The PDK used here is IHP SG13G2 with a modified .lib file: the timing, capacitance and power values were changed, while the .lef, .gds and wire RC files are unchanged. All results below are for the modified .lib, and differ from what the original PDK gives.

===== config.mk =====
export PLATFORM = ihp-sg13g2
export DESIGN_NAME = rf_wport_sched_flat
export DESIGN_NICKNAME = d
export VERILOG_FILES = /design/src/rtl/rf_wport_sched_if.sv /design/src/rtl/rf_wport_sched.sv /design/src/flat_wrapper.sv
export SDC_FILE = /design/constraint.sdc
export NUM_CORES = 1
export LEC_CHECK = 0
export BUFFER_PORTS_ARGS = -buffer_cell sg13g2_buf_2
export CAP_MARGIN = 20
export CORE_ASPECT_RATIO = 1.75
export CORE_MARGIN = 24
export CORE_UTILIZATION = 51
export CTS_CLUSTER_SIZE = 4
export DETAILED_ROUTE_END_ITERATION = 12
export GPL_TIMING_DRIVEN = 0
export LIB_FILES = /design/modified/sg13g2_stdcell_typ_1p20V_25C.lib
export PLACE_DENSITY = 0.82
export SLEW_MARGIN = 30
export SYNTH_ARGS = -nofsm -noshare
export SYNTH_HDL_FRONTEND = slang
export SYNTH_SLANG_ARGS = --single-unit

===== constraint.sdc =====
create_clock -name clk -period 2.8 [get_ports clk]
set_clock_uncertainty 0.2 [all_clocks]
set_input_delay 0.56 -clock clk [delete_from_list [all_inputs] [get_ports clk]]
set_output_delay 0.56 -clock clk [all_outputs]
set_load 0.005 [all_outputs]

===== src/rtl/rf_wport_sched_if.sv =====
// rtl/rf_wport_sched_if.sv - write-port scheduler signal bundle
// Pipeline WB, MDU result handshake, ID hazard query and register-file write port.
interface rf_wport_sched_if #(
    parameter int DEPTH = 2
);
    logic                      pipe_we;
    logic [4:0]                pipe_wr;
    logic [31:0]               pipe_wd;
    logic                      mdu_issue;
    logic [4:0]                mdu_issue_rd;
    logic                      mdu_valid;
    logic [4:0]                mdu_rd;
    logic [31:0]               mdu_data;
    logic                      mdu_ready;
    logic [4:0]                id_rs1;
    logic [4:0]                id_rs2;
    logic                      id_use_rs1;
    logic                      id_use_rs2;
    logic [4:0]                id_wr;
    logic                      id_we;
    logic                      stall_id;
    logic                      rf_we;
    logic [4:0]                rf_wr;
    logic [31:0]               rf_wd;
    logic [$clog2(DEPTH):0]    buf_count;

    modport master (
        output pipe_we, pipe_wr, pipe_wd, mdu_issue, mdu_issue_rd,
               mdu_valid, mdu_rd, mdu_data,
               id_rs1, id_rs2, id_use_rs1, id_use_rs2, id_wr, id_we,
        input  mdu_ready, stall_id, rf_we, rf_wr, rf_wd, buf_count
    );

    modport slave (
        input  pipe_we, pipe_wr, pipe_wd, mdu_issue, mdu_issue_rd,
               mdu_valid, mdu_rd, mdu_data,
               id_rs1, id_rs2, id_use_rs1, id_use_rs2, id_wr, id_we,
        output mdu_ready, stall_id, rf_we, rf_wr, rf_wd, buf_count
    );
endinterface


===== src/rtl/rf_wport_sched.sv =====
// rtl/rf_wport_sched.sv - register-file write-port scheduler
// Arbitrates pipeline WB vs MDU results, buffers losers, tracks MDU busy regs and ID stalls.
module rf_wport_sched #(
    parameter int DEPTH      = 2,
    parameter int STARVE_MAX = 4
) (
    input  logic             clk,
    input  logic             rst,
    rf_wport_sched_if.slave  bus
);
    localparam int AW = $clog2(DEPTH);
    localparam int CW = AW + 1;
    localparam int SW = $clog2(STARVE_MAX + 1);

    // live holds every output quiet until the first edge after reset release
    logic          live;
    logic [31:0]   busy;
    logic [4:0]    q_rd   [DEPTH];
    logic [31:0]   q_data [DEPTH];
    logic [AW-1:0] wptr;
    logic [AW-1:0] rptr;
    logic [CW-1:0] count;
    logic [SW-1:0] wait_cnt;

    logic          empty;
    logic          pipe_win;
    logic          pop;
    logic          bypass;
    logic          push;
    logic          starve;
    logic          clr_en;
    logic [4:0]    clr_rd;
    logic [31:0]   busy_next;

    always_comb begin
        empty         = (count == '0);
        bus.mdu_ready = live && (count < CW'(DEPTH));
        pipe_win      = live && bus.pipe_we && (bus.pipe_wr != 5'd0);
        pop           = live && !pipe_win && !empty;
        bypass        = live && !pipe_win && empty && bus.mdu_valid && (bus.mdu_rd != 5'd0);
        push          = bus.mdu_valid && bus.mdu_ready && !bypass && (bus.mdu_rd != 5'd0);
        starve        = (wait_cnt == SW'(STARVE_MAX));
        bus.buf_count = count;
    end

    always_comb begin
        bus.rf_we = 1'b0;
        bus.rf_wr = 5'd0;
        bus.rf_wd = 32'd0;
        if (pipe_win) begin
            bus.rf_we = 1'b1;
            bus.rf_wr = bus.pipe_wr;
            bus.rf_wd = bus.pipe_wd;
        end else if (pop) begin
            bus.rf_we = 1'b1;
            bus.rf_wr = q_rd[rptr];
            bus.rf_wd = q_data[rptr];
        end else if (bypass) begin
            bus.rf_we = 1'b1;
            bus.rf_wr = bus.mdu_rd;
            bus.rf_wd = bus.mdu_data;
        end
    end

    // A same-edge issue to the register being retired must leave it busy
    always_comb begin
        clr_en    = pop || bypass;
        clr_rd    = pop ? q_rd[rptr] : bus.mdu_rd;
        busy_next = busy;
        if (clr_en)
            busy_next[clr_rd] = 1'b0;
        if (live && bus.mdu_issue && (bus.mdu_issue_rd != 5'd0))
            busy_next[bus.mdu_issue_rd] = 1'b1;
    end

    always_comb begin
        bus.stall_id = live && ((bus.id_use_rs1 && busy[bus.id_rs1]) ||
                                (bus.id_use_rs2 && busy[bus.id_rs2]) ||
                                (bus.id_we      && busy[bus.id_wr])  ||
                                starve);
    end

    always_ff @(posedge clk or posedge rst) begin
        if (rst) begin
            live     <= 1'b0;
            busy     <= '0;
            wptr     <= '0;
            rptr     <= '0;
            count    <= '0;
            wait_cnt <= '0;
        end else begin
            live  <= 1'b1;
            busy  <= busy_next;
            count <= count + CW'(push) - CW'(pop);
            if (push)
                wptr <= wptr + AW'(1);
            if (pop)
                rptr <= rptr + AW'(1);
            if (empty || pop)
                wait_cnt <= '0;
            else if (pipe_win && !starve)
                wait_cnt <= wait_cnt + SW'(1);
        end
    end

    always_ff @(posedge clk) begin
        if (push) begin
            q_rd[wptr]   <= bus.mdu_rd;
            q_data[wptr] <= bus.mdu_data;
        end
    end
endmodule

===== src/flat_wrapper.sv =====
// flat-port wrapper written by rule: the top's interface ports become plain ports
module rf_wport_sched_flat 
#(
    parameter int DEPTH      = 2,
    parameter int STARVE_MAX = 4
)
  (clk, rst, bus_pipe_we, bus_pipe_wr, bus_pipe_wd, bus_mdu_issue, bus_mdu_issue_rd, bus_mdu_valid, bus_mdu_rd, bus_mdu_data, bus_id_rs1, bus_id_rs2, bus_id_use_rs1, bus_id_use_rs2, bus_id_wr, bus_id_we, bus_mdu_ready, bus_stall_id, bus_rf_we, bus_rf_wr, bus_rf_wd, bus_buf_count);
  rf_wport_sched_if #(.DEPTH(DEPTH)) bus_i ();
  input  logic clk;
  input  logic rst;
  input wire logic [$bits(bus_i.pipe_we)-1:0] bus_pipe_we;
  input wire logic [$bits(bus_i.pipe_wr)-1:0] bus_pipe_wr;
  input wire logic [$bits(bus_i.pipe_wd)-1:0] bus_pipe_wd;
  input wire logic [$bits(bus_i.mdu_issue)-1:0] bus_mdu_issue;
  input wire logic [$bits(bus_i.mdu_issue_rd)-1:0] bus_mdu_issue_rd;
  input wire logic [$bits(bus_i.mdu_valid)-1:0] bus_mdu_valid;
  input wire logic [$bits(bus_i.mdu_rd)-1:0] bus_mdu_rd;
  input wire logic [$bits(bus_i.mdu_data)-1:0] bus_mdu_data;
  input wire logic [$bits(bus_i.id_rs1)-1:0] bus_id_rs1;
  input wire logic [$bits(bus_i.id_rs2)-1:0] bus_id_rs2;
  input wire logic [$bits(bus_i.id_use_rs1)-1:0] bus_id_use_rs1;
  input wire logic [$bits(bus_i.id_use_rs2)-1:0] bus_id_use_rs2;
  input wire logic [$bits(bus_i.id_wr)-1:0] bus_id_wr;
  input wire logic [$bits(bus_i.id_we)-1:0] bus_id_we;
  output wire logic [$bits(bus_i.mdu_ready)-1:0] bus_mdu_ready;
  output wire logic [$bits(bus_i.stall_id)-1:0] bus_stall_id;
  output wire logic [$bits(bus_i.rf_we)-1:0] bus_rf_we;
  output wire logic [$bits(bus_i.rf_wr)-1:0] bus_rf_wr;
  output wire logic [$bits(bus_i.rf_wd)-1:0] bus_rf_wd;
  output wire logic [$bits(bus_i.buf_count)-1:0] bus_buf_count;
  assign bus_i.pipe_we = bus_pipe_we;
  assign bus_i.pipe_wr = bus_pipe_wr;
  assign bus_i.pipe_wd = bus_pipe_wd;
  assign bus_i.mdu_issue = bus_mdu_issue;
  assign bus_i.mdu_issue_rd = bus_mdu_issue_rd;
  assign bus_i.mdu_valid = bus_mdu_valid;
  assign bus_i.mdu_rd = bus_mdu_rd;
  assign bus_i.mdu_data = bus_mdu_data;
  assign bus_i.id_rs1 = bus_id_rs1;
  assign bus_i.id_rs2 = bus_id_rs2;
  assign bus_i.id_use_rs1 = bus_id_use_rs1;
  assign bus_i.id_use_rs2 = bus_id_use_rs2;
  assign bus_i.id_wr = bus_id_wr;
  assign bus_i.id_we = bus_id_we;
  assign bus_mdu_ready = bus_i.mdu_ready;
  assign bus_stall_id = bus_i.stall_id;
  assign bus_rf_we = bus_i.rf_we;
  assign bus_rf_wr = bus_i.rf_wr;
  assign bus_rf_wd = bus_i.rf_wd;
  assign bus_buf_count = bus_i.buf_count;
  rf_wport_sched #(.DEPTH(DEPTH), .STARVE_MAX(STARVE_MAX)) u_core (.clk(clk), .rst(rst), .bus(bus_i));
endmodule

===== ihp-sg13g2_excerpts/config.mk =====
# From ihp-sg13g2/config.mk (excerpt)
# A value set with ?= is a default, which the design's own settings replace.
export DONT_USE_CELLS += \
sg13g2_lgcp_1 \
sg13g2_sighold \
sg13g2_slgcp_1 \
sg13g2_dfrbp_2
export IO_PLACER_V ?= Metal2
export IO_PLACER_H ?= Metal3
export CORE_MARGIN ?= 17.5
export PLACE_DENSITY ?= 0.65
export MIN_ROUTING_LAYER    ?= Metal2
export MAX_ROUTING_LAYER    ?= Metal5

===== ihp-sg13g2_excerpts/tech.lef =====
# From ihp-sg13g2/lef/sg13g2_tech.lef (excerpt)
LAYER Metal1
  TYPE ROUTING ;
  DIRECTION HORIZONTAL ;
  PITCH 0.42 ;
  WIDTH 0.16 ;
END Metal1
LAYER Metal2
  TYPE ROUTING ;
  DIRECTION VERTICAL ;
  PITCH 0.48 ;
  WIDTH 0.20 ;
END Metal2
LAYER Metal3
  TYPE ROUTING ;
  DIRECTION HORIZONTAL ;
  PITCH 0.42 ;
  WIDTH 0.20 ;
END Metal3
LAYER Metal4
  TYPE ROUTING ;
  DIRECTION VERTICAL ;
  PITCH 0.48 ;
  WIDTH 0.20 ;
END Metal4
LAYER Metal5
  TYPE ROUTING ;
  DIRECTION HORIZONTAL ;
  PITCH 0.42 ;
  WIDTH 0.20 ;
END Metal5
# From ihp-sg13g2/lef/sg13g2_stdcell.lef (excerpt)
SITE CoreSite
  CLASS CORE ;
  SIZE 0.48 BY 3.78 ;
END CoreSite

===== ihp-sg13g2_excerpts/setRC.tcl =====
# From ihp-sg13g2/setRC.tcl (excerpt)
# kohm/um and pF/um, for estimates until the routed wires are extracted.
set_layer_rc -layer Metal2 -resistance 2.53519E-03 -capacitance 1.69121E-04
set_layer_rc -layer Metal3 -resistance 1.54329E-03 -capacitance 1.82832E-04
set_layer_rc -layer Metal4 -resistance 6.31424E-04 -capacitance 1.66454E-04
set_layer_rc -layer Metal5 -resistance 6.84051E-04 -capacitance 8.57431E-05
set_wire_rc -signal -resistance 2.07259E-03 -capacitance 1.73072E-04
set_wire_rc -clock -resistance 2.48603E-03 -capacitance 1.44812E-04

===== ihp-sg13g2_excerpts/modified/cells.lib =====
/* modified .lib: these are not the original PDK's values */
/* Excerpt of the modified library that the flow read. It holds, for a selection of cell families,
   the type with the most total area after synthesis of run 1. Some cells of the worst setup path
   after layout of run 1 are included. Some of that path's arcs have their delay table, with only
   the index points near the path's slews and loads. Where several tables fit an arc's edges, the
   slowest sets its delay; tables that set no delay on this path are left out. The other tables are
   samples, cut to their first index points. Everything else is left out. */
/* /design/modified/sg13g2_stdcell_typ_1p20V_25C.lib (modified) */
library (sg13g2_stdcell_typ_1p20V_25C) {
  delay_model : table_lookup;
  capacitive_load_unit (1,pf);
  leakage_power_unit : "1pW";
  time_unit : "1ns";
  voltage_unit : "1V";
  input_threshold_pct_fall : 50;
  input_threshold_pct_rise : 50;
  nom_voltage : 1.2;
  output_threshold_pct_fall : 50;
  output_threshold_pct_rise : 50;
  slew_lower_threshold_pct_fall : 20;
  slew_lower_threshold_pct_rise : 20;
  slew_upper_threshold_pct_fall : 80;
  slew_upper_threshold_pct_rise : 80;
  power_lut_template (POWER_7x7ds1) {
    variable_1 : input_transition_time;
    variable_2 : total_output_net_capacitance;
  }
  lu_table_template (TIMING_DELAY_7x7ds1) {
    variable_1 : input_net_transition;
    variable_2 : total_output_net_capacitance;
  }
  power_lut_template (passive_POWER_7x1ds1) {
    variable_1 : input_transition_time;
  }
  cell (sg13g2_a22oi_1) {
    area : 10.8486;
    cell_leakage_power : 97.2055;
    pin (Y) {
      direction : "output";
      function : "!((A1*A2)+(B1*B2))";
      timing () {
        related_pin : "B2";
        timing_sense : negative_unate;
        timing_type : combinational;
        when : "(A1 * !A2)";
        cell_fall (TIMING_DELAY_7x7ds1) {
          index_1 ("0.0186, 0.0966");
          index_2 ("0.001, 0.0234, 0.039");
          values ( \
            "0.0564024, 0.209468, 0.313835", \
            "0.097556, 0.277783, 0.383278" \
          );
        }
      }
    }
    pin (A1) {
      direction : "input";
      capacitance : 0.00325879;
    }
    pin (A2) {
      direction : "input";
      capacitance : 0.00325047;
    }
    pin (B1) {
      direction : "input";
      capacitance : 0.00318976;
    }
    pin (B2) {
      direction : "input";
      capacitance : 0.00316616;
    }
  }
  cell (sg13g2_and2_1) {
    area : 9.072;
    cell_leakage_power : 78.4377;
    pin (X) {
      direction : "output";
      function : "(A*B)";
    }
    pin (A) {
      direction : "input";
      capacitance : 0.00348331;
    }
    pin (B) {
      direction : "input";
      capacitance : 0.00347448;
    }
  }
  cell (sg13g2_and4_1) {
    area : 14.5152;
    pin (X) {
      direction : "output";
      function : "(A*B*C*D)";
      timing () {
        related_pin : "A";
        timing_sense : positive_unate;
        timing_type : combinational;
        cell_rise (TIMING_DELAY_7x7ds1) {
          index_1 ("0.0966, 0.174");
          index_2 ("0.001, 0.0234");
          values ( \
            "0.210036, 0.332023", \
            "0.2459, 0.369227" \
          );
        }
      }
    }
    pin (A) {
      direction : "input";
      capacitance : 0.00324658;
    }
    pin (B) {
      direction : "input";
      capacitance : 0.00341923;
    }
    pin (C) {
      direction : "input";
      capacitance : 0.00341293;
    }
    pin (D) {
      direction : "input";
      capacitance : 0.00342384;
    }
  }
  cell (sg13g2_buf_2) {
    area : 9.072;
    pin (X) {
      direction : "output";
      function : "A";
      timing () {
        related_pin : "A";
        timing_sense : positive_unate;
        timing_type : combinational;
        cell_rise (TIMING_DELAY_7x7ds1) {
          index_1 ("0.0966, 0.174, 0.3294");
          index_2 ("0.001, 0.0468, 0.078");
          values ( \
            "0.159899, 0.281676, 0.356432", \
            "0.201323, 0.325634, 0.400504", \
            "0.261274, 0.392816, 0.466467" \
          );
        }
      }
    }
    pin (A) {
      direction : "input";
      capacitance : 0.0024883;
    }
  }
  cell (sg13g2_buf_8) {
    area : 23.5872;
    cell_leakage_power : 464.102;
    pin (X) {
      direction : "output";
      function : "A";
    }
    pin (A) {
      direction : "input";
      capacitance : 0.00813749;
    }
  }
  cell (sg13g2_dfrbpq_1) {
    area : 48.9888;
    cell_leakage_power : 377.782;
    pin (Q) {
      direction : "output";
      function : "IQ";
      timing () {
        related_pin : "CLK";
        timing_sense : non_unate;
        timing_type : rising_edge;
        cell_rise (TIMING_DELAY_7x7ds1) {
          index_1 ("0.0186, 0.0966");
          index_2 ("0.001, 0.0234");
          values ( \
            "0.209458, 0.296885", \
            "0.259803, 0.348001" \
          );
        }
      }
    }
    pin (CLK) {
      direction : "input";
      capacitance : 0.00404373;
      internal_power () {
        rise_power (passive_POWER_7x1ds1) {
          index_1 ("0.0186, 0.0966");
          values ( \
            "0.0101631, 0.00980766" \
          );
        }
      }
    }
    pin (D) {
      direction : "input";
      capacitance : 0.00207265;
    }
    pin (RESET_B) {
      direction : "input";
      capacitance : 0.00742652;
    }
    ff (IQ,IQN) {
      clear : "RESET_B'";
      clocked_on : "CLK";
      next_state : "D";
    }
  }
  cell (sg13g2_inv_1) {
    area : 5.4432;
    cell_leakage_power : 43.4722;
    pin (Y) {
      direction : "output";
      function : "!(A)";
      timing () {
        related_pin : "A";
        timing_sense : negative_unate;
        timing_type : combinational;
        cell_rise (TIMING_DELAY_7x7ds1) {
          index_1 ("0.0186, 0.0966, 0.174");
          index_2 ("0.001, 0.0234");
          values ( \
            "0.0283793, 0.117158", \
            "0.0549701, 0.175783", \
            "0.0682538, 0.222221" \
          );
        }
      }
    }
    pin (A) {
      direction : "input";
      capacitance : 0.00372769;
    }
  }
  cell (sg13g2_mux2_1) {
    area : 18.144;
    cell_leakage_power : 118.243;
    pin (X) {
      direction : "output";
      function : "(!S*A0)+(S*A1)";
      timing () {
        related_pin : "A0";
        timing_sense : positive_unate;
        timing_type : combinational;
        cell_rise (TIMING_DELAY_7x7ds1) {
          index_1 ("0.0186, 0.0966");
          index_2 ("0.001, 0.0234");
          values ( \
            "0.133751, 0.25331", \
            "0.193875, 0.313996" \
          );
        }
      }
      internal_power () {
        related_pin : "S";
        rise_power (POWER_7x7ds1) {
          index_1 ("0.0186, 0.0966");
          index_2 ("0.001, 0.0234, 0.039");
          values ( \
            "0.00798756, 0.00832249, 0.00834669", \
            "0.00790718, 0.00822512, 0.00827651" \
          );
        }
      }
    }
    pin (A0) {
      direction : "input";
      capacitance : 0.00367033;
    }
    pin (A1) {
      direction : "input";
      capacitance : 0.00380769;
    }
    pin (S) {
      direction : "input";
      capacitance : 0.00666641;
    }
  }
  cell (sg13g2_nand2_1) {
    area : 7.2576;
    cell_leakage_power : 77.9958;
    pin (Y) {
      direction : "output";
      function : "!(A*B)";
      timing () {
        related_pin : "A";
        timing_sense : negative_unate;
        timing_type : combinational;
        cell_rise (TIMING_DELAY_7x7ds1) {
          index_1 ("0.0186, 0.0966");
          index_2 ("0.001, 0.0234, 0.039");
          values ( \
            "0.0240811, 0.0920719, 0.137902", \
            "0.0463279, 0.137284, 0.184748" \
          );
        }
      }
    }
    pin (A) {
      direction : "input";
      capacitance : 0.00323224;
    }
    pin (B) {
      direction : "input";
      capacitance : 0.00333549;
    }
  }
  cell (sg13g2_nor2b_1) {
    area : 9.072;
    cell_leakage_power : 66.4316;
    pin (Y) {
      direction : "output";
      function : "!(A+!B_N)";
    }
    pin (A) {
      direction : "input";
      capacitance : 0.00342047;
    }
    pin (B_N) {
      direction : "input";
      capacitance : 0.00265114;
    }
  }
  cell (sg13g2_nor4_2) {
    area : 21.7728;
    pin (Y) {
      direction : "output";
      function : "!(A+B+C+D)";
      timing () {
        related_pin : "A";
        timing_sense : negative_unate;
        timing_type : combinational;
        cell_rise (TIMING_DELAY_7x7ds1) {
          index_1 ("0.0186, 0.0966");
          index_2 ("0.001, 0.0468, 0.078");
          values ( \
            "0.155686, 0.54056, 0.798692", \
            "0.191324, 0.576968, 0.836027" \
          );
        }
      }
    }
    pin (A) {
      direction : "input";
      capacitance : 0.00673789;
    }
    pin (B) {
      direction : "input";
      capacitance : 0.00668908;
    }
    pin (C) {
      direction : "input";
      capacitance : 0.00663631;
    }
    pin (D) {
      direction : "input";
      capacitance : 0.00647474;
    }
  }
  cell (sg13g2_o21ai_1) {
    area : 9.072;
    cell_leakage_power : 124.107;
    pin (Y) {
      direction : "output";
      function : "!((A1+A2)*B1)";
      timing () {
        related_pin : "B1";
        timing_sense : negative_unate;
        timing_type : combinational;
        when : "(!A1 * A2)";
        cell_rise (TIMING_DELAY_7x7ds1) {
          index_1 ("0.0186, 0.0966, 0.174");
          index_2 ("0.001, 0.0234, 0.039");
          values ( \
            "0.0432486, 0.171374, 0.257649", \
            "0.0824868, 0.242972, 0.331124", \
            "0.103145, 0.302692, 0.398064" \
          );
        }
      }
      internal_power () {
        related_pin : "B1";
        rise_power (POWER_7x7ds1) {
          index_1 ("0.0186, 0.0966, 0.174");
          index_2 ("0.001, 0.0234, 0.039");
          values ( \
            "0.00160531, 0.00209212, 0.00208489", \
            "0.00145993, 0.00186839, 0.00190533", \
            "0.00160048, 0.00173127, 0.00186052" \
          );
        }
      }
    }
    pin (A1) {
      direction : "input";
      capacitance : 0.00421444;
    }
    pin (A2) {
      direction : "input";
      capacitance : 0.00417575;
    }
    pin (B1) {
      direction : "input";
      capacitance : 0.00401204;
    }
  }
  cell (sg13g2_or2_1) {
    area : 9.072;
    cell_leakage_power : 63.1923;
    pin (X) {
      direction : "output";
      function : "(A+B)";
      timing () {
        related_pin : "A";
        timing_sense : positive_unate;
        timing_type : combinational;
        cell_rise (TIMING_DELAY_7x7ds1) {
          index_1 ("0.0186, 0.0966");
          index_2 ("0.001, 0.0234, 0.039");
          values ( \
            "0.0992054, 0.21532, 0.291762", \
            "0.164614, 0.281649, 0.358185" \
          );
        }
      }
    }
    pin (A) {
      direction : "input";
      capacitance : 0.00291312;
    }
    pin (B) {
      direction : "input";
      capacitance : 0.0027106;
    }
  }
  cell (sg13g2_tiehi) {
    area : 7.2576;
    cell_leakage_power : 31.9364;
    pin (L_HI) {
      direction : "output";
      function : "1";
    }
  }
  cell (sg13g2_xnor2_1) {
    area : 14.5152;
    cell_leakage_power : 101.279;
    pin (Y) {
      direction : "output";
      function : "!(A^B)";
      timing () {
        related_pin : "A";
        timing_sense : non_unate;
        timing_type : combinational;
        cell_rise (TIMING_DELAY_7x7ds1) {
          index_1 ("0.0186, 0.0966");
          index_2 ("0.001, 0.0234");
          values ( \
            "0.100089, 0.343004", \
            "0.150766, 0.402193" \
          );
        }
      }
    }
    pin (A) {
      direction : "input";
      capacitance : 0.00579044;
    }
    pin (B) {
      direction : "input";
      capacitance : 0.00524096;
    }
  }
}

Results with the modified .lib:
# ---- Word level (Yosys, flattened, before mapping)
# Memory sizes are Yosys's and may differ from the RTL's.
# Index checks and enable logic that the tools add are counted.
# W data, S select, Z words.
dict set report word_totals {
  in_bits 102
  wordCells 85
  mem_bits_rw 74
  out_inout_bits 42
  ff_bits 40
  n_memories 2
}
dict set report op_classes {
  muxes 26
  n_lt_le_gt_ge 8
  n_reduce_logical 34
  eq_ne 1
  add_sub_neg 5
  bitwise 3
}
# name depth width read_ports rd_ports_with_merged_regs wr line_no
set mem_list {}
lappend mem_list {u_core.q_data 2 32 1 0 1 rf_wport_sched.sv:19} ;# logic [31:0] q_data [DEPTH];
lappend mem_list {u_core.q_rd 2 5 1 0 1 rf_wport_sched.sv:18} ;# logic [4:0] q_rd [DEPTH];
# operator n
set ops {}
lappend ops {{$mux W32} 5}
lappend ops {{$and A32 B32 Y32} 1}
lappend ops {{$not A32 Y32} 1}
lappend ops {{$or A32 B32 Y32} 1}
lappend ops {{$lt A5 B6 Y1 const B} 5}
lappend ops {{$logic_and A1 B1 Y1} 20}
lappend ops {{$mux W5} 4}
lappend ops {{$bmux W1 S5} 3}
lappend ops {{$reduce_bool A5 Y1} 3}
lappend ops {{$demux W1 S5} 2}
lappend ops {{$ge A5 B1 Y1 const B} 2}
lappend ops {{$mux W1} 10}
lappend ops {{$mux W3} 2}
lappend ops {{$logic_or A1 B1 Y1} 5}
lappend ops {{$logic_not A1 Y1} 4}
lappend ops {{$add A3 B1 Y3 const B} 1}
lappend ops {{$eq A3 B3 Y1 const B} 1}
lappend ops {{$add A1 B1 Y1 const B} 2}
lappend ops {{$add A2 B1 Y2} 1}
lappend ops {{$logic_not A2 Y1} 1}
lappend ops {{$lt A2 B2 Y1 const B} 1}
lappend ops {{$reduce_bool A2 Y1} 1}
lappend ops {{$sub A2 B1 Y2} 1}

# ---- Depth between registers and ports, before layout
# Gate-level depths: netlist of run 1.
dict set report logic_depth {
  depth_word 15
  mapped_depth 9
  depth_no_buf 6
}

# ---- Worst setup path after synthesis of run 1
# OpenSTA, ideal clock, no wires.
dict set report synth_timing {
  path_kind {in2out}
  from {input bus_id_rs2[1]}
  to {output bus_stall_id}
  path_slack_ps -225
  t_required_ps 2040
  n_path_buf 1
  path_stages 6
  arrival_time_ps 2265
  path_cell_list {buf_1 > mux4_1 > mux4_1 > mux2_1 > nand3_1 > nand4_1}
}
dict set report synth_between {
  elab_chain_cells 7
}
# element line_no
set synth_lines {}
lappend synth_lines {{from (decl)} flat_wrapper.sv:20} ;# input wire logic [$bits(bus_i.id_rs2)-1:0] bus_id_rs2;
lappend synth_lines {{$bmux W1 S5} rf_wport_sched.sv:78} ;# (bus.id_use_rs2 && busy[bus.id_rs2]) ||
lappend synth_lines {{$mux W1 (implied by the code)} rf_wport_sched.sv:78}
lappend synth_lines {{$logic_and A1 B1 Y1} rf_wport_sched.sv:78}
lappend synth_lines {{$logic_or A1 B1 Y1} rf_wport_sched.sv:77} ;# bus.stall_id = live && ((bus.id_use_rs1 && busy[bus.id_rs1]) ||
lappend synth_lines {{$logic_or A1 B1 Y1} rf_wport_sched.sv:78}
lappend synth_lines {{$logic_or A1 B1 Y1} rf_wport_sched.sv:79} ;# (bus.id_we && busy[bus.id_wr]) ||
lappend synth_lines {{$logic_and A1 B1 Y1} rf_wport_sched.sv:77}
lappend synth_lines {{to (decl)} flat_wrapper.sv:26} ;# output wire logic [$bits(bus_i.stall_id)-1:0] bus_stall_id;
# Every way passes these cells. The select of a mux whose other input is x is not followed.

# ---- Worst setup path in the final report of run 1
dict set report layout_timing {
  from {input bus_pipe_wr[2]}
  to {output bus_rf_wd[0]}
}
dict set report layout_between {
  elab_chain_cells 10
  elab_cells_between_ends 11
  cone_classes {mux: 3; reduce/logical: 8}
}
# element line_no
set layout_lines {}
lappend layout_lines {{from (decl)} flat_wrapper.sv:12} ;# input wire logic [$bits(bus_i.pipe_wr)-1:0] bus_pipe_wr;
lappend layout_lines {{$reduce_bool A5 Y1 (*)} rf_wport_sched.sv:38} ;# pipe_win = live && bus.pipe_we && (bus.pipe_wr != 5'd0);
lappend layout_lines {{$logic_and A1 B1 Y1 (*)} rf_wport_sched.sv:38}
lappend layout_lines {{$logic_not A1 Y1} {rf_wport_sched.sv:39, rf_wport_sched.sv:40}}
lappend layout_lines {{$logic_and A1 B1 Y1} {rf_wport_sched.sv:39, rf_wport_sched.sv:40}}
lappend layout_lines {{$logic_and A1 B1 Y1 (3 in series)} rf_wport_sched.sv:40} ;# bypass = live && !pipe_win && empty && bus.mdu_valid && (bus.mdu_rd != 5'd0);
lappend layout_lines {{$mux W32} rf_wport_sched.sv:58} ;# end else if (bypass) begin
lappend layout_lines {{$mux W32} rf_wport_sched.sv:54} ;# end else if (pop) begin
lappend layout_lines {{$mux W32 (*)} rf_wport_sched.sv:50} ;# if (pipe_win) begin
lappend layout_lines {{to (decl)} flat_wrapper.sv:29} ;# output wire logic [$bits(bus_i.rf_wd)-1:0] bus_rf_wd;
# Mark *: on every way between the ends. The rest lies on a longest branch, timed or not.

# ---- Use of the excerpt's cells after synthesis of run 1
# cell_type n area_um2
set synth_cell_usage {}
lappend synth_cell_usage {dfrbpq_1 114 5584.7}
lappend synth_cell_usage {mux2_1 93 1687.4}
lappend synth_cell_usage {o21ai_1 107 970.7}
lappend synth_cell_usage {a22oi_1 44 477.3}
lappend synth_cell_usage {nor2b_1 44 399.2}
lappend synth_cell_usage {buf_8 11 259.5}
lappend synth_cell_usage {buf_2 13 117.9}
lappend synth_cell_usage {nand2_1 15 108.9}
lappend synth_cell_usage {inv_1 16 87.1}
lappend synth_cell_usage {and2_1 6 54.4}
lappend synth_cell_usage {xnor2_1 3 43.5}
lappend synth_cell_usage {and4_1 2 29.0}
lappend synth_cell_usage {nor4_2 1 21.8}
lappend synth_cell_usage {or2_1 2 18.1}
lappend synth_cell_usage {tiehi 1 7.3}
lappend synth_cell_usage {{other types (22)} 181 2498.4}
lappend synth_cell_usage {{all cells} 653 12365.3}

# ---- Worst setup path after layout of run 1, arc by arc
# Loads are pin plus wire capacitance. Wire resistance can move a delay away from a plain table lookup.
dict set report layout_path_start {
  path_kind {in2out}
  port_arrival_ns 0.5600
}
# cell_type pins edge_in_out input_wire_delay_ns input_slew_ns fanout load_pF cell_delay_ns out_arrival_ns
set layout_arcs {}
lappend layout_arcs {buf_16 {A -> X} {fall -> fall} 0.0003 0.0006 2 0.0142 0.0973 0.6576}
lappend layout_arcs {nor4_2 {A -> Y} {fall -> rise} 0.0001 0.0309 2 0.0268 0.3773 1.0351}
lappend layout_arcs {a21o_2 {A1 -> X} {rise -> rise} 0.0012 0.3828 3 0.0197 0.3834 1.4197}
lappend layout_arcs {and4_1 {A -> X} {rise -> rise} 0.0004 0.1053 1 0.0152 0.2911 1.7112}
lappend layout_arcs {buf_8 {A -> X} {rise -> rise} 0.0003 0.1238 2 0.0268 0.1926 1.9042}
lappend layout_arcs {buf_16 {A -> X} {rise -> rise} 0.0004 0.0530 2 0.0257 0.1324 2.0370}
lappend layout_arcs {buf_16 {A -> X} {rise -> rise} 0.0008 0.0374 4 0.0729 0.1352 2.1730}
lappend layout_arcs {buf_1 {A -> X} {rise -> rise} 0.0017 0.0541 1 0.0138 0.1752 2.3499}
lappend layout_arcs {buf_8 {A -> X} {rise -> rise} 0.0003 0.1107 2 0.0086 0.1730 2.5232}
lappend layout_arcs {a22oi_1 {B2 -> Y} {rise -> fall} 0.0001 0.0384 1 0.0089 0.1232 2.6465}
lappend layout_arcs {o21ai_1 {B1 -> Y} {fall -> rise} 0.0001 0.1288 1 0.0074 0.1414 2.7880}
lappend layout_arcs {buf_2 {A -> X} {rise -> rise} 0.0001 0.1849 1 0.0098 0.2294 3.0175}
dict set report layout_path_end {
  arrival_time_ns 3.0177
  t_required_ns 2.0400
  path_slack_ns -0.9777
}

Results with the modified .lib:
==> results of run 1 <==
## area by class of cell
type                    instances  area [µm²]  area share
repair buffers                208        2650       0.151
clock inverters                14        76.2     0.00433
clock buffers                  49        1500      0.0855
inverters                      16        87.1     0.00495
plain buffers                  61        1210      0.0687
multi-input cells             458        5900       0.335
flip-flops and latches        114        5620       0.320
tie cells                      75         544      0.0309
## routing by layer
metal,wire length [µm],global-route usage,vias up,part of all wire
Metal1,-,-,3108,-
Metal2,18900,0.298,3336,0.52
Metal3,13500,0.145,474,0.37
Metal4,3650,0.0181,0,0.10
Metal5,0,0,-,0
## final timing paths
kind / start / slack [ns] / end
max in group asynchronous: rst / 0.63 / u_core.busy[25]
worst max register to register: u_core.live / 0.05 / u_core.q_data[0][22]
worst min-delay path: bus_mdu_rd[0] / 0.04 / u_core.q_rd[0][0]
worst max-delay path: bus_pipe_wr[2] / -0.98 / bus_rf_wd[0]
worst min register to register: u_core.q_data[0][17] / 0.30 / u_core.q_data[0][17]
min in group asynchronous: rst / 0.28 / u_core.busy[9]
## layout by cell type, fill, tap and decap left out, drive strengths merged
master       synthesis  final
xor2                 1      1
mux4                21     21
or2                  2      2
nand3               11     11
nor4                 8      8
nor2b               45     45
nand3b               8      8
and4                 2      2
nand4                5      5
buf                 64    317
inv                 16     30
a22oi               44     44
nor2                20     20
dfrbpq             114    114
dlygate4sd3          0      1
tiehi                1     75
xnor2                3      3
nand2b              12     12
or4                  1      1
a21oi               40     40
mux2                97     97
or3                  1      1
nand2               15     15
and2                 6      6
nor3                 7      7
a21o                 2      2
o21ai              107    107
## logic make-up (layout without fill, tap and decap cells)
kind of cell | Yosys count | after routing | synth area share
buffers and inverters | 80 | 348 | 0.0786
flip-flops | 114 | 114 | 0.452
multiplexers | 118 | 118 | 0.208
other | 1 | 75 | 0.000587
AND/OR/NAND/NOR | 143 | 143 | 0.108
AO/OA/AOI/OAI | 193 | 193 | 0.149
XOR/XNOR | 4 | 4 | 0.00470
## critical path: cells and delay by family
kind,cells,cell delay (ns)
AND/OR/NAND/NOR,2,0.67
AO/OA/AOI/OAI,3,0.64
buffers and inverters,7,1.14
## stage by stage
stage / total power, mW / setup TNS (ns) / cells / util
after floorplan: 4.35 / 0 / 727 / -
after global routing: 7.67 / -39.66 / 995 / 0.747
after detailed placement: 4.92 / -174.89 / 895 / 0.611
after CTS: 7.21 / -24.30 / 989 / 0.738
after global placement: 4.80 / -42.92 / 853 / 0.598
final: 7.39 / -31.46 / 995 / 0.747
## registers in the layout, summed over array words and instances, names as in the netlist
signal,cells
u_core.wait_cnt,3
u_core.live,1
u_core.busy,32
u_core.q_data,64
u_core.q_rd,10
u_core.wptr,1
u_core.bus.buf_count,2
u_core.rptr,1
## where the power goes
part | total, mW | internal (mW) | switching (mW)
clock | 2.07 | 1.31 | 0.753
combinational | 1.99 | 0.973 | 1.02
sequential | 3.33 | 2.92 | 0.407
total | 7.39 | 5.21 | 2.18
## repair_timing
action / 4_1_cts / 5_1_grt
hold endpoints to repair: 0 / 1
setup endpoints to repair: 123 / 119
gates resized for setup: 171 / 20
hold buffers: 0 / 1
setup buffers: 33 / 7
gates cloned: 0 / 0
pin swaps: 47 / 14
==> impl_metrics.json, run 1 <==
{
  "routabilityCongestion": 0.562,
  "first_iter_violations": 728,
  "rows": 53,
  "maxCapViolations": 0,
  "fp.coreArea_um2": 23600,
  "vias": 6918,
  "pin_count": 144,
  "crit_chain": "buf_16 -> nor4_2 -> a21o_2 -> and4_1 -> buf_8 -> buf_16 -> buf_16 -> buf_1 -> buf_8 -> a22oi_1 -> o21ai_1 -> buf_2",
  "ys_seq_area_frac": 0.452,
  "placed_area_um2": 14400,
  "diodes": 0,
  "arrival_ns": 3.02,
  "grt_pass1_wl_um": 51600,
  "tap_cells": 0,
  "vdd_drop_max_mv": 4.82,
  "drc": 0,
  "fillers": 888,
  "ant_nets": 0,
  "setup_ws_ns": -0.978,
  "clkSinkCount": 114,
  "via_per_inst": 6.95,
  "grt_overflow": 0,
  "critPathMostFrequentCell": "buf_16",
  "hp-class": "input pin to flop",
  "syn_area_um2": 12400,
  "rsz0062_at_grt": "true",
  "yosys_most_used_dff": "dfrbpq_1",
  "fin_hold_ws_ns": 0.0448,
  "crit_type": "input pin to output port",
  "area_delta_synth_final_pct": 42.2,
  "cts_root_buf": "buf_8",
  "synth.most_common_cell": "dfrbpq_1",
  "dpl_worst_slack_ns": -1.92,
  "cts_made_buffers": 49,
  "synth_commonest_cells": "114 x dfrbpq_1, 107 x o21ai_1, 93 x mux2_1, 44 x a22oi_1, 44 x nor2b_1",
  "fin_crit_ns": 3.78,
  "setup_viol": 54,
  "cts.clk_slew.worst_paths_ns": 0.04,
  "dr.pass1.iters": 5,
  "period_share": 1.35,
  "startpoint_type": "input pin",
  "synth-warning-count": 1,
  "clk_path_buf_depth": 3,
  "violations": "max-fanout violations, negative setup slack",
  "ys_types": 37,
  "die_area_um2": 42100,
  "required_ns": 2.04,
  "start_util": 0.525,
  "port_buffers": 126,
  "grt_pass1_vias": 6486,
  "post_drt_wl_per_cell_um": 36.2,
  "path_max_fanout": 4,
  "tightest_slew_ns": 0.544,
  "final-hold-violation-count": 0,
  "cts_max_level": 5,
  "hpwl_um": 24600,
  "avgSynthCellArea_um2": 18.9,
  "grtUsageTotal": 0.110,
  "crit_path_end_kind": "output port",
  "relSlewSlack": 0.783,
  "r2r_cells": 10,
  "fanout_violations": 1,
  "hold_depth": 2,
  "critPathMaxStageDelay_ns": 0.38,
  "antenna_found_initial": 0,
  "grt_max_degree": 17,
  "ys_seq_elements": 114,
  "clock_latency_ns": 0.68,
  "powerDensity_nw_per_um2": 420,
  "leakage_nw": 351,
  "cp_slowest_cell": "nor4_2",
  "cts_tree": "done",
  "wirelength_um": 36100,
  "synth_top_cell_by_area": "dfrbpq_1",
  "max_freq_ghz": 0.265,
  "nNetsFinal": 1085,
  "synth_top_area_frac": 0.452,
  "synth_area_leaders": "dfrbpq_1 45%, mux2_1 14%, o21ai_1 7.9%",
  "die_h_um": 254,
  "drive_gt1_frac": 0.318,
  "postLayoutCellArea_um2": 17600,
  "die_w_um": 166,
  "synth_cells": 653,
  "status": "finished with violations",
  "slew_violations": 0
}
No activity file was read; power rests on OpenSTA's default activity.
==> inputs of run 2 (changes only) <==
--- a/config.mk
+++ b/config.mk
@@ -13,8 +13,9 @@
 export CTS_CLUSTER_SIZE = 4
 export DETAILED_ROUTE_END_ITERATION = 12
 export GPL_TIMING_DRIVEN = 0
+export HOLD_SLACK_MARGIN = 0.06
 export LIB_FILES = /design/modified/sg13g2_stdcell_typ_1p20V_25C.lib
-export PLACE_DENSITY = 0.82
+export PLACE_DENSITY = 0.81
 export SLEW_MARGIN = 30
 export SYNTH_ARGS = -nofsm -noshare
 export SYNTH_HDL_FRONTEND = slang
==> constraint.sdc (replaced) <==
create_clock -name clk -period 3.3 [get_ports clk]
set_clock_uncertainty 0.2 [all_clocks]
set_input_delay 0.66 -clock clk [delete_from_list [all_inputs] [get_ports clk]]
set_output_delay 0.66 -clock clk [all_outputs]
set_load 0.005 [all_outputs]
Results with the modified .lib:
==> run 2 against run 1 <==
The flow still finishes with violations (max-fanout violations, negative setup slack). Global-route usage is 0.59 points lower. Cell count decreased by 0.80%. Utilization decreased by 0.15 points. Worst setup slack improved by 0.72 ns. Critical path type unchanged. Critical path depth down 1. Largest cell class unchanged.
==> impl_metrics.json, run 2 (synthesized netlist as in run 1, its figures left out) <==
{
  "grt_max_degree": 17,
  "drive_gt1_frac": 0.308,
  "hold_depth": 2,
  "crit_path_end_kind": "output port",
  "rows": 53,
  "crit_type": "input pin to output port",
  "violations": "max-fanout violations, negative setup slack",
  "leakage_nw": 350,
  "die_area_um2": 42100,
  "cts_root_buf": "buf_8",
  "fin_hold_ws_ns": 0.131,
  "finalNonFillerCells": 987,
  "metal3WireLength_um": 13400,
  "antenna_found_initial": 0,
  "cts_tree": "done",
  "grtUsageTotal": 0.104,
  "reg.largest.list": "u_core.q_data x64, u_core.busy x32, u_core.q_rd x10",
  "wl_metal2_um": 18500,
  "required_ns": 2.44,
  "largest_register_ffs": 64,
  "path_max_fanout": 8,
  "slew_violations": 0,
  "post_drt_wl_per_cell_um": 36.3,
  "final_common_cell": "buf_2",
  "vdd_drop_max_mv": 5.68,
  "wl_metal4_um": 3930,
  "pin_count": 144,
  "layout_common_cells": "141 x buf_2, 107 x o21ai_1, 97 x dfrbpq_1, 93 x mux2_1, 75 x tiehi",
  "grt_overflow": 0,
  "dp_cells": 895,
  "fin_crit_ns": 3.55,
  "diodes": 0,
  "clk_path_buf_depth": 3,
  "hp-class": "input pin to flop",
  "routabilityCongestion": 0.581,
  "vias": 6765,
  "regMostFlops": "u_core.q_data",
  "setup_viol": 38,
  "cts.clk_slew.worst_paths_ns": 0.05,
  "startpoint_type": "input pin",
  "fp.coreArea_um2": 23600,
  "tightest_slew_ns": 0.612,
  "dr.pass1.iters": 5,
  "first_iter_violations": 717,
  "area_delta_synth_final_pct": 41.9,
  "wirelength_um": 35900,
  "hpwl_um": 24200,
  "grt_pass1_vias": 6202,
  "fillers": 904,
  "setup_ws_ns": -0.254,
  "grt_pass1_wl_um": 48800,
  "die_w_um": 166,
  "clkSinkCount": 114,
  "drc": 0,
  "port_buffers": 126,
  "ant_nets": 0,
  "nNetsFinal": 1077,
  "rsz0062_at_grt": "true",
  "via_per_inst": 6.85,
  "final-hold-violation-count": 0,
  "period_share": 1.08,
  "clock_latency_ns": 0.69,
  "cts_max_level": 5,
  "start_util": 0.525,
  "cts_made_buffers": 49,
  "fanout_violations": 1,
  "maxCapViolations": 0,
  "tap_cells": 0,
  "powerDensity_nw_per_um2": 357,
  "status": "finished with violations",
  "r2r_cells": 9,
  "relSlewSlack": 0.756,
  "max_freq_ghz": 0.281,
  "arrival_ns": 2.69,
  "die_h_um": 254
}
==> run 2: cell types whose count changed in the layout (fill, tap and decap cells not counted), sizes merged <==
cell	change
buf	-7
dlygate4sd3	-1
==> run 2: area by class of cell <==
type                            count  area, µm²  share of cell area
Timing Repair Buffer              203       2610               0.148
Sequential cell                   114       5620               0.320
Buffer                             58       1240              0.0707
Inverter                           16       88.9             0.00506
Clock inverter                     14       76.2             0.00434
Clock buffer                       49       1500              0.0857
Multi-Input combinational cell    458       5880               0.335
Tie cell                           75        544              0.0310
==> run 2: worst paths after layout <==
path | end | slack, ns | start
worst min register to register | u_core.q_data[0][27] | 0.30 | u_core.q_data[0][27]
worst max register to register | u_core.q_data[0][9] | 0.21 | u_core.live
worst min-delay path | u_core.q_rd[0][0] | 0.13 | bus_mdu_rd[0]
worst max-delay path | bus_rf_wd[9] | -0.25 | bus_pipe_wr[0]
max in group asynchronous | u_core.busy[24] | 1.03 | rst
min in group asynchronous | u_core.wptr | 0.60 | rst
==> run 2: power by group <==
group          total [mW]  switching (mW)  internal [mW]
Clock                1.77           0.655           1.12
Sequential           2.82           0.341           2.48
Combinational        1.68           0.844          0.839
==> run 2: per-stage QoR <==
stage	cell area [µm²]	power (mW)	util	setup TNS [ns]	setup slack [ns]
final	17600	6.27	0.745	-6.30	-0.254
after global placement	14000	4.07	0.596	-13.03	-0.510
after detailed placement	14400	4.16	0.609	-120.00	-1.58
after floorplan	12900	3.69	-	0	0.0746
after CTS	17100	6.10	0.727	-5.95	-0.265
after global routing	17600	6.51	0.745	-11.44	-0.387
==> run 2: timing repair <==
action / in CTS / in global routing
hold buffers: 0 / 0
endpoints found under the setup margin: 93 / 87
gates resized for setup: 141 / 56
hold endpoints to repair: 0 / 0
setup buffers: 21 / 15
gates cloned: 0 / 0
pin swaps: 40 / 31
==> run 2: critical path, stage by stage <==
cell and delay [ns]:
buf_16 0.10, nor4_2 0.22, a21o_2 0.27, buf_2 0.16
nand3b_1 0.17, buf_8 0.23, buf_16 0.16, buf_16 0.14
buf_16 0.14, o21ai_1 0.21, buf_2 0.24
==> run 2: metal layers <==
layer	share of wire	track usage
Metal3	0.37	0.140
Metal2	0.52	0.289
Metal4	0.11	0.00681
Metal5	0.00070	0
==> inputs of run 3 (changes only) <==
--- a/config.mk
+++ b/config.mk
@@ -15,7 +15,7 @@
 export GPL_TIMING_DRIVEN = 0
 export HOLD_SLACK_MARGIN = 0.06
 export LIB_FILES = /design/modified/sg13g2_stdcell_typ_1p20V_25C.lib
-export PLACE_DENSITY = 0.81
+export PLACE_DENSITY = 0.78
 export SLEW_MARGIN = 30
 export SYNTH_ARGS = -nofsm -noshare
 export SYNTH_HDL_FRONTEND = slang
Results with the modified .lib:
==> run 3 against run 2 <==
The run still ends with max-fanout violations, negative setup slack unresolved. Routed wire length decreased by 6.7%. Combinational power shrank 3%. Clock-buffer cell count is the same. Die area is the same. Worst hold slack improved by 0.0053 ns. Largest cell class unchanged. First-iteration DRC count is 12% lower. Non-clock buffer count fell by 2. Sequential power hardly changed. Sequential share of layout area increased by 0.58 points. Power shrank 1.4%. Critical endpoint is now bus_rf_wr[3]. Largest power group unchanged. Via count is 3.4% lower. Utilization is 1.1 points lower.
==> impl_metrics.json, run 3 (synthesized netlist as in run 1, its figures left out) <==
{
  "p_sw_mw": 1.78,
  "routabilityCongestion": 0.561,
  "nNetsFinal": 1075,
  "die_w_um": 166,
  "maxCapViolations": 0,
  "crit_start": "bus_pipe_wr[2]",
  "grt_max_degree": 17,
  "r2r_start": "u_core.live",
  "postLayoutCellArea_um2": 17300,
  "grtUsageTotal": 0.101,
  "cts_hold_buf": 0,
  "grt_pass1_vias": 6188,
  "drive_gt1_frac": 0.310,
  "hp-class": "input pin to flop",
  "die_area_um2": 42100,
  "vdd_drop_max_mv": 4.79,
  "reg.largest.list": "u_core.q_data x64, u_core.busy x32, u_core.q_rd x10",
  "dr.pass1.iters": 4,
  "cp.depth": 10,
  "final-hold-violation-count": 0,
  "fanout_violations": 1,
  "clkSinkCount": 114,
  "relSlewSlack": 0.765,
  "seqPwrFrac": 0.453,
  "max_freq_ghz": 0.271,
  "swShare": 0.288,
  "crit_path_end_kind": "output port",
  "critPathMaxStageDelay_ns": 0.31,
  "period_share": 1.12,
  "tightest_slew_ns": 0.590,
  "arrival_ns": 2.84,
  "hpwl_um": 24500,
  "comb_power_share": 0.263,
  "fin_setup_tns_ns": -11.83,
  "leakage_nw": 354,
  "wirelength_um": 33500,
  "placed_area_um2": 14400,
  "p_clk_frac": 0.283,
  "crit_type": "input pin to output port",
  "regMostFlops": "u_core.q_data",
  "clk_path_buf_depth": 3,
  "crit_chain": "buf_16 -> nor4_2 -> a21o_2 -> and4_1 -> buf_8 -> buf_16 -> buf_2 -> a22oi_1 -> o21ai_1 -> buf_2",
  "die_h_um": 254,
  "largest_register_ffs": 64,
  "via_per_inst": 6.64,
  "internal_power_mw": 4.40,
  "violations": "max-fanout violations, negative setup slack",
  "vias": 6537,
  "start_util": 0.525,
  "worstHoldStart": "bus_mdu_rd[0]",
  "path_max_fanout": 3,
  "dp_cells": 895,
  "pin_count": 144,
  "rows": 53,
  "finalNonFillerCells": 985,
  "worst-path-buf-inv": 5,
  "cp_slowest_cell": "a21o_2",
  "status": "finished with violations",
  "fp.coreArea_um2": 23600,
  "diodes": 0,
  "powerDensity_nw_per_um2": 358,
  "drc": 0,
  "rsz0062_at_grt": "true",
  "required_ns": 2.44,
  "hold_depth": 2,
  "cts.clk_slew.worst_paths_ns": 0.05,
  "ant_nets": 0,
  "cts_made_buffers": 49,
  "fin_crit_ns": 3.70,
  "total_power_mw": 6.18,
  "r2r_cells": 10,
  "setup_ws_ns": -0.396,
  "grt_overflow": 0,
  "antenna_found_initial": 0,
  "setup_viol": 38,
  "slew_violations": 0,
  "tap_cells": 0,
  "final_common_cell": "buf_2",
  "layout_common_cells": "142 x buf_2, 107 x o21ai_1, 93 x mux2_1, 89 x dfrbpq_1, 75 x tiehi",
  "area_delta_synth_final_pct": 39.8,
  "port_buffers": 126,
  "startpoint_type": "input pin",
  "cts_tree": "done",
  "post_drt_wl_per_cell_um": 34.0,
  "cts_max_level": 5,
  "first_iter_violations": 632,
  "clock_latency_ns": 0.69,
  "grt_pass1_wl_um": 47400,
  "cp_top_family": "buffers and inverters",
  "cts_root_buf": "buf_8"
}
[run 3: changes by cell type in the layout (fill, tap and decap cells not counted), sizes merged]
cell and delta:
buf -2
[run 3: metrics by stage]
step           worst slack, ns  utilization  hold WS [ns]
6_report                -0.396        0.734         0.136
5_1_grt                 -0.565        0.734        0.0836
4_1_cts                 -0.363        0.719         0.119
3_5_place_dp             -1.55        0.609         0.282
3_3_place_gp            -0.615        0.596         0.278
2_1_floorplan           0.0746            -         0.234
[run 3: what timing repair did]
action,4_1_cts,5_1_grt
resized for setup,118,53
setup buffers,17,12
pin swaps,52,17
setup endpoints to repair,83,50
endpoints found under the hold margin,0,0
[run 3: final cells by class]
cell class | instances | area (µm²)
fillers | 920 | 6270
clock buffers | 49 | 1500
multi-input cells | 458 | 5880
repair buffers | 197 | 2360
inverters | 16 | 87.1
flip-flops and latches | 114 | 5630
tie cells | 75 | 544
clock inverters | 14 | 76.2
plain buffers | 62 | 1210
[run 3: power groups by stage]
stage / clock network, mW / registers (mW) / logic, mW
2_1_floorplan: 0 / 2.68 / 1.01
3_3_place_gp: 0 / 2.77 / 1.31
3_5_place_dp: 0 / 2.79 / 1.38
4_1_cts: 1.75 / 2.77 / 1.53
5_1_grt: 1.84 / 2.84 / 1.76
6_report: 1.75 / 2.80 / 1.63
[run 3: worst reg2reg max path, stage by stage (launching register included)]
cell and delay [ns]:
dfrbpq_1 0.24, buf_2 0.18, buf_1 0.24, buf_2 0.32, nand3_1 0.19, nor2_2 0.13, buf_8 0.19, buf_4 0.30
buf_16 0.22, buf_2 0.32, mux2_1 0.39
[run 3: path summary, 6_finish.rpt]
path	slack [ns]	endpoint
min in group asynchronous	0.47	u_core.busy[27]
setup / recovery	-0.40	bus_rf_wr[3]
hold reg to reg	0.29	u_core.q_data[0][29]
setup reg to reg	0.21	u_core.q_data[0][22]
max in group asynchronous	1.33	u_core.wait_cnt[1]
hold / removal	0.14	u_core.q_rd[0][0]
[run 3: layer usage]
| layer | GRT usage | wire length (µm) |
|---|---|---|
| Metal5 | 0 | 0 |
| Metal4 | 0.00859 | 2900 |
| Metal3 | 0.136 | 12800 |
| Metal2 | 0.277 | 17700 |
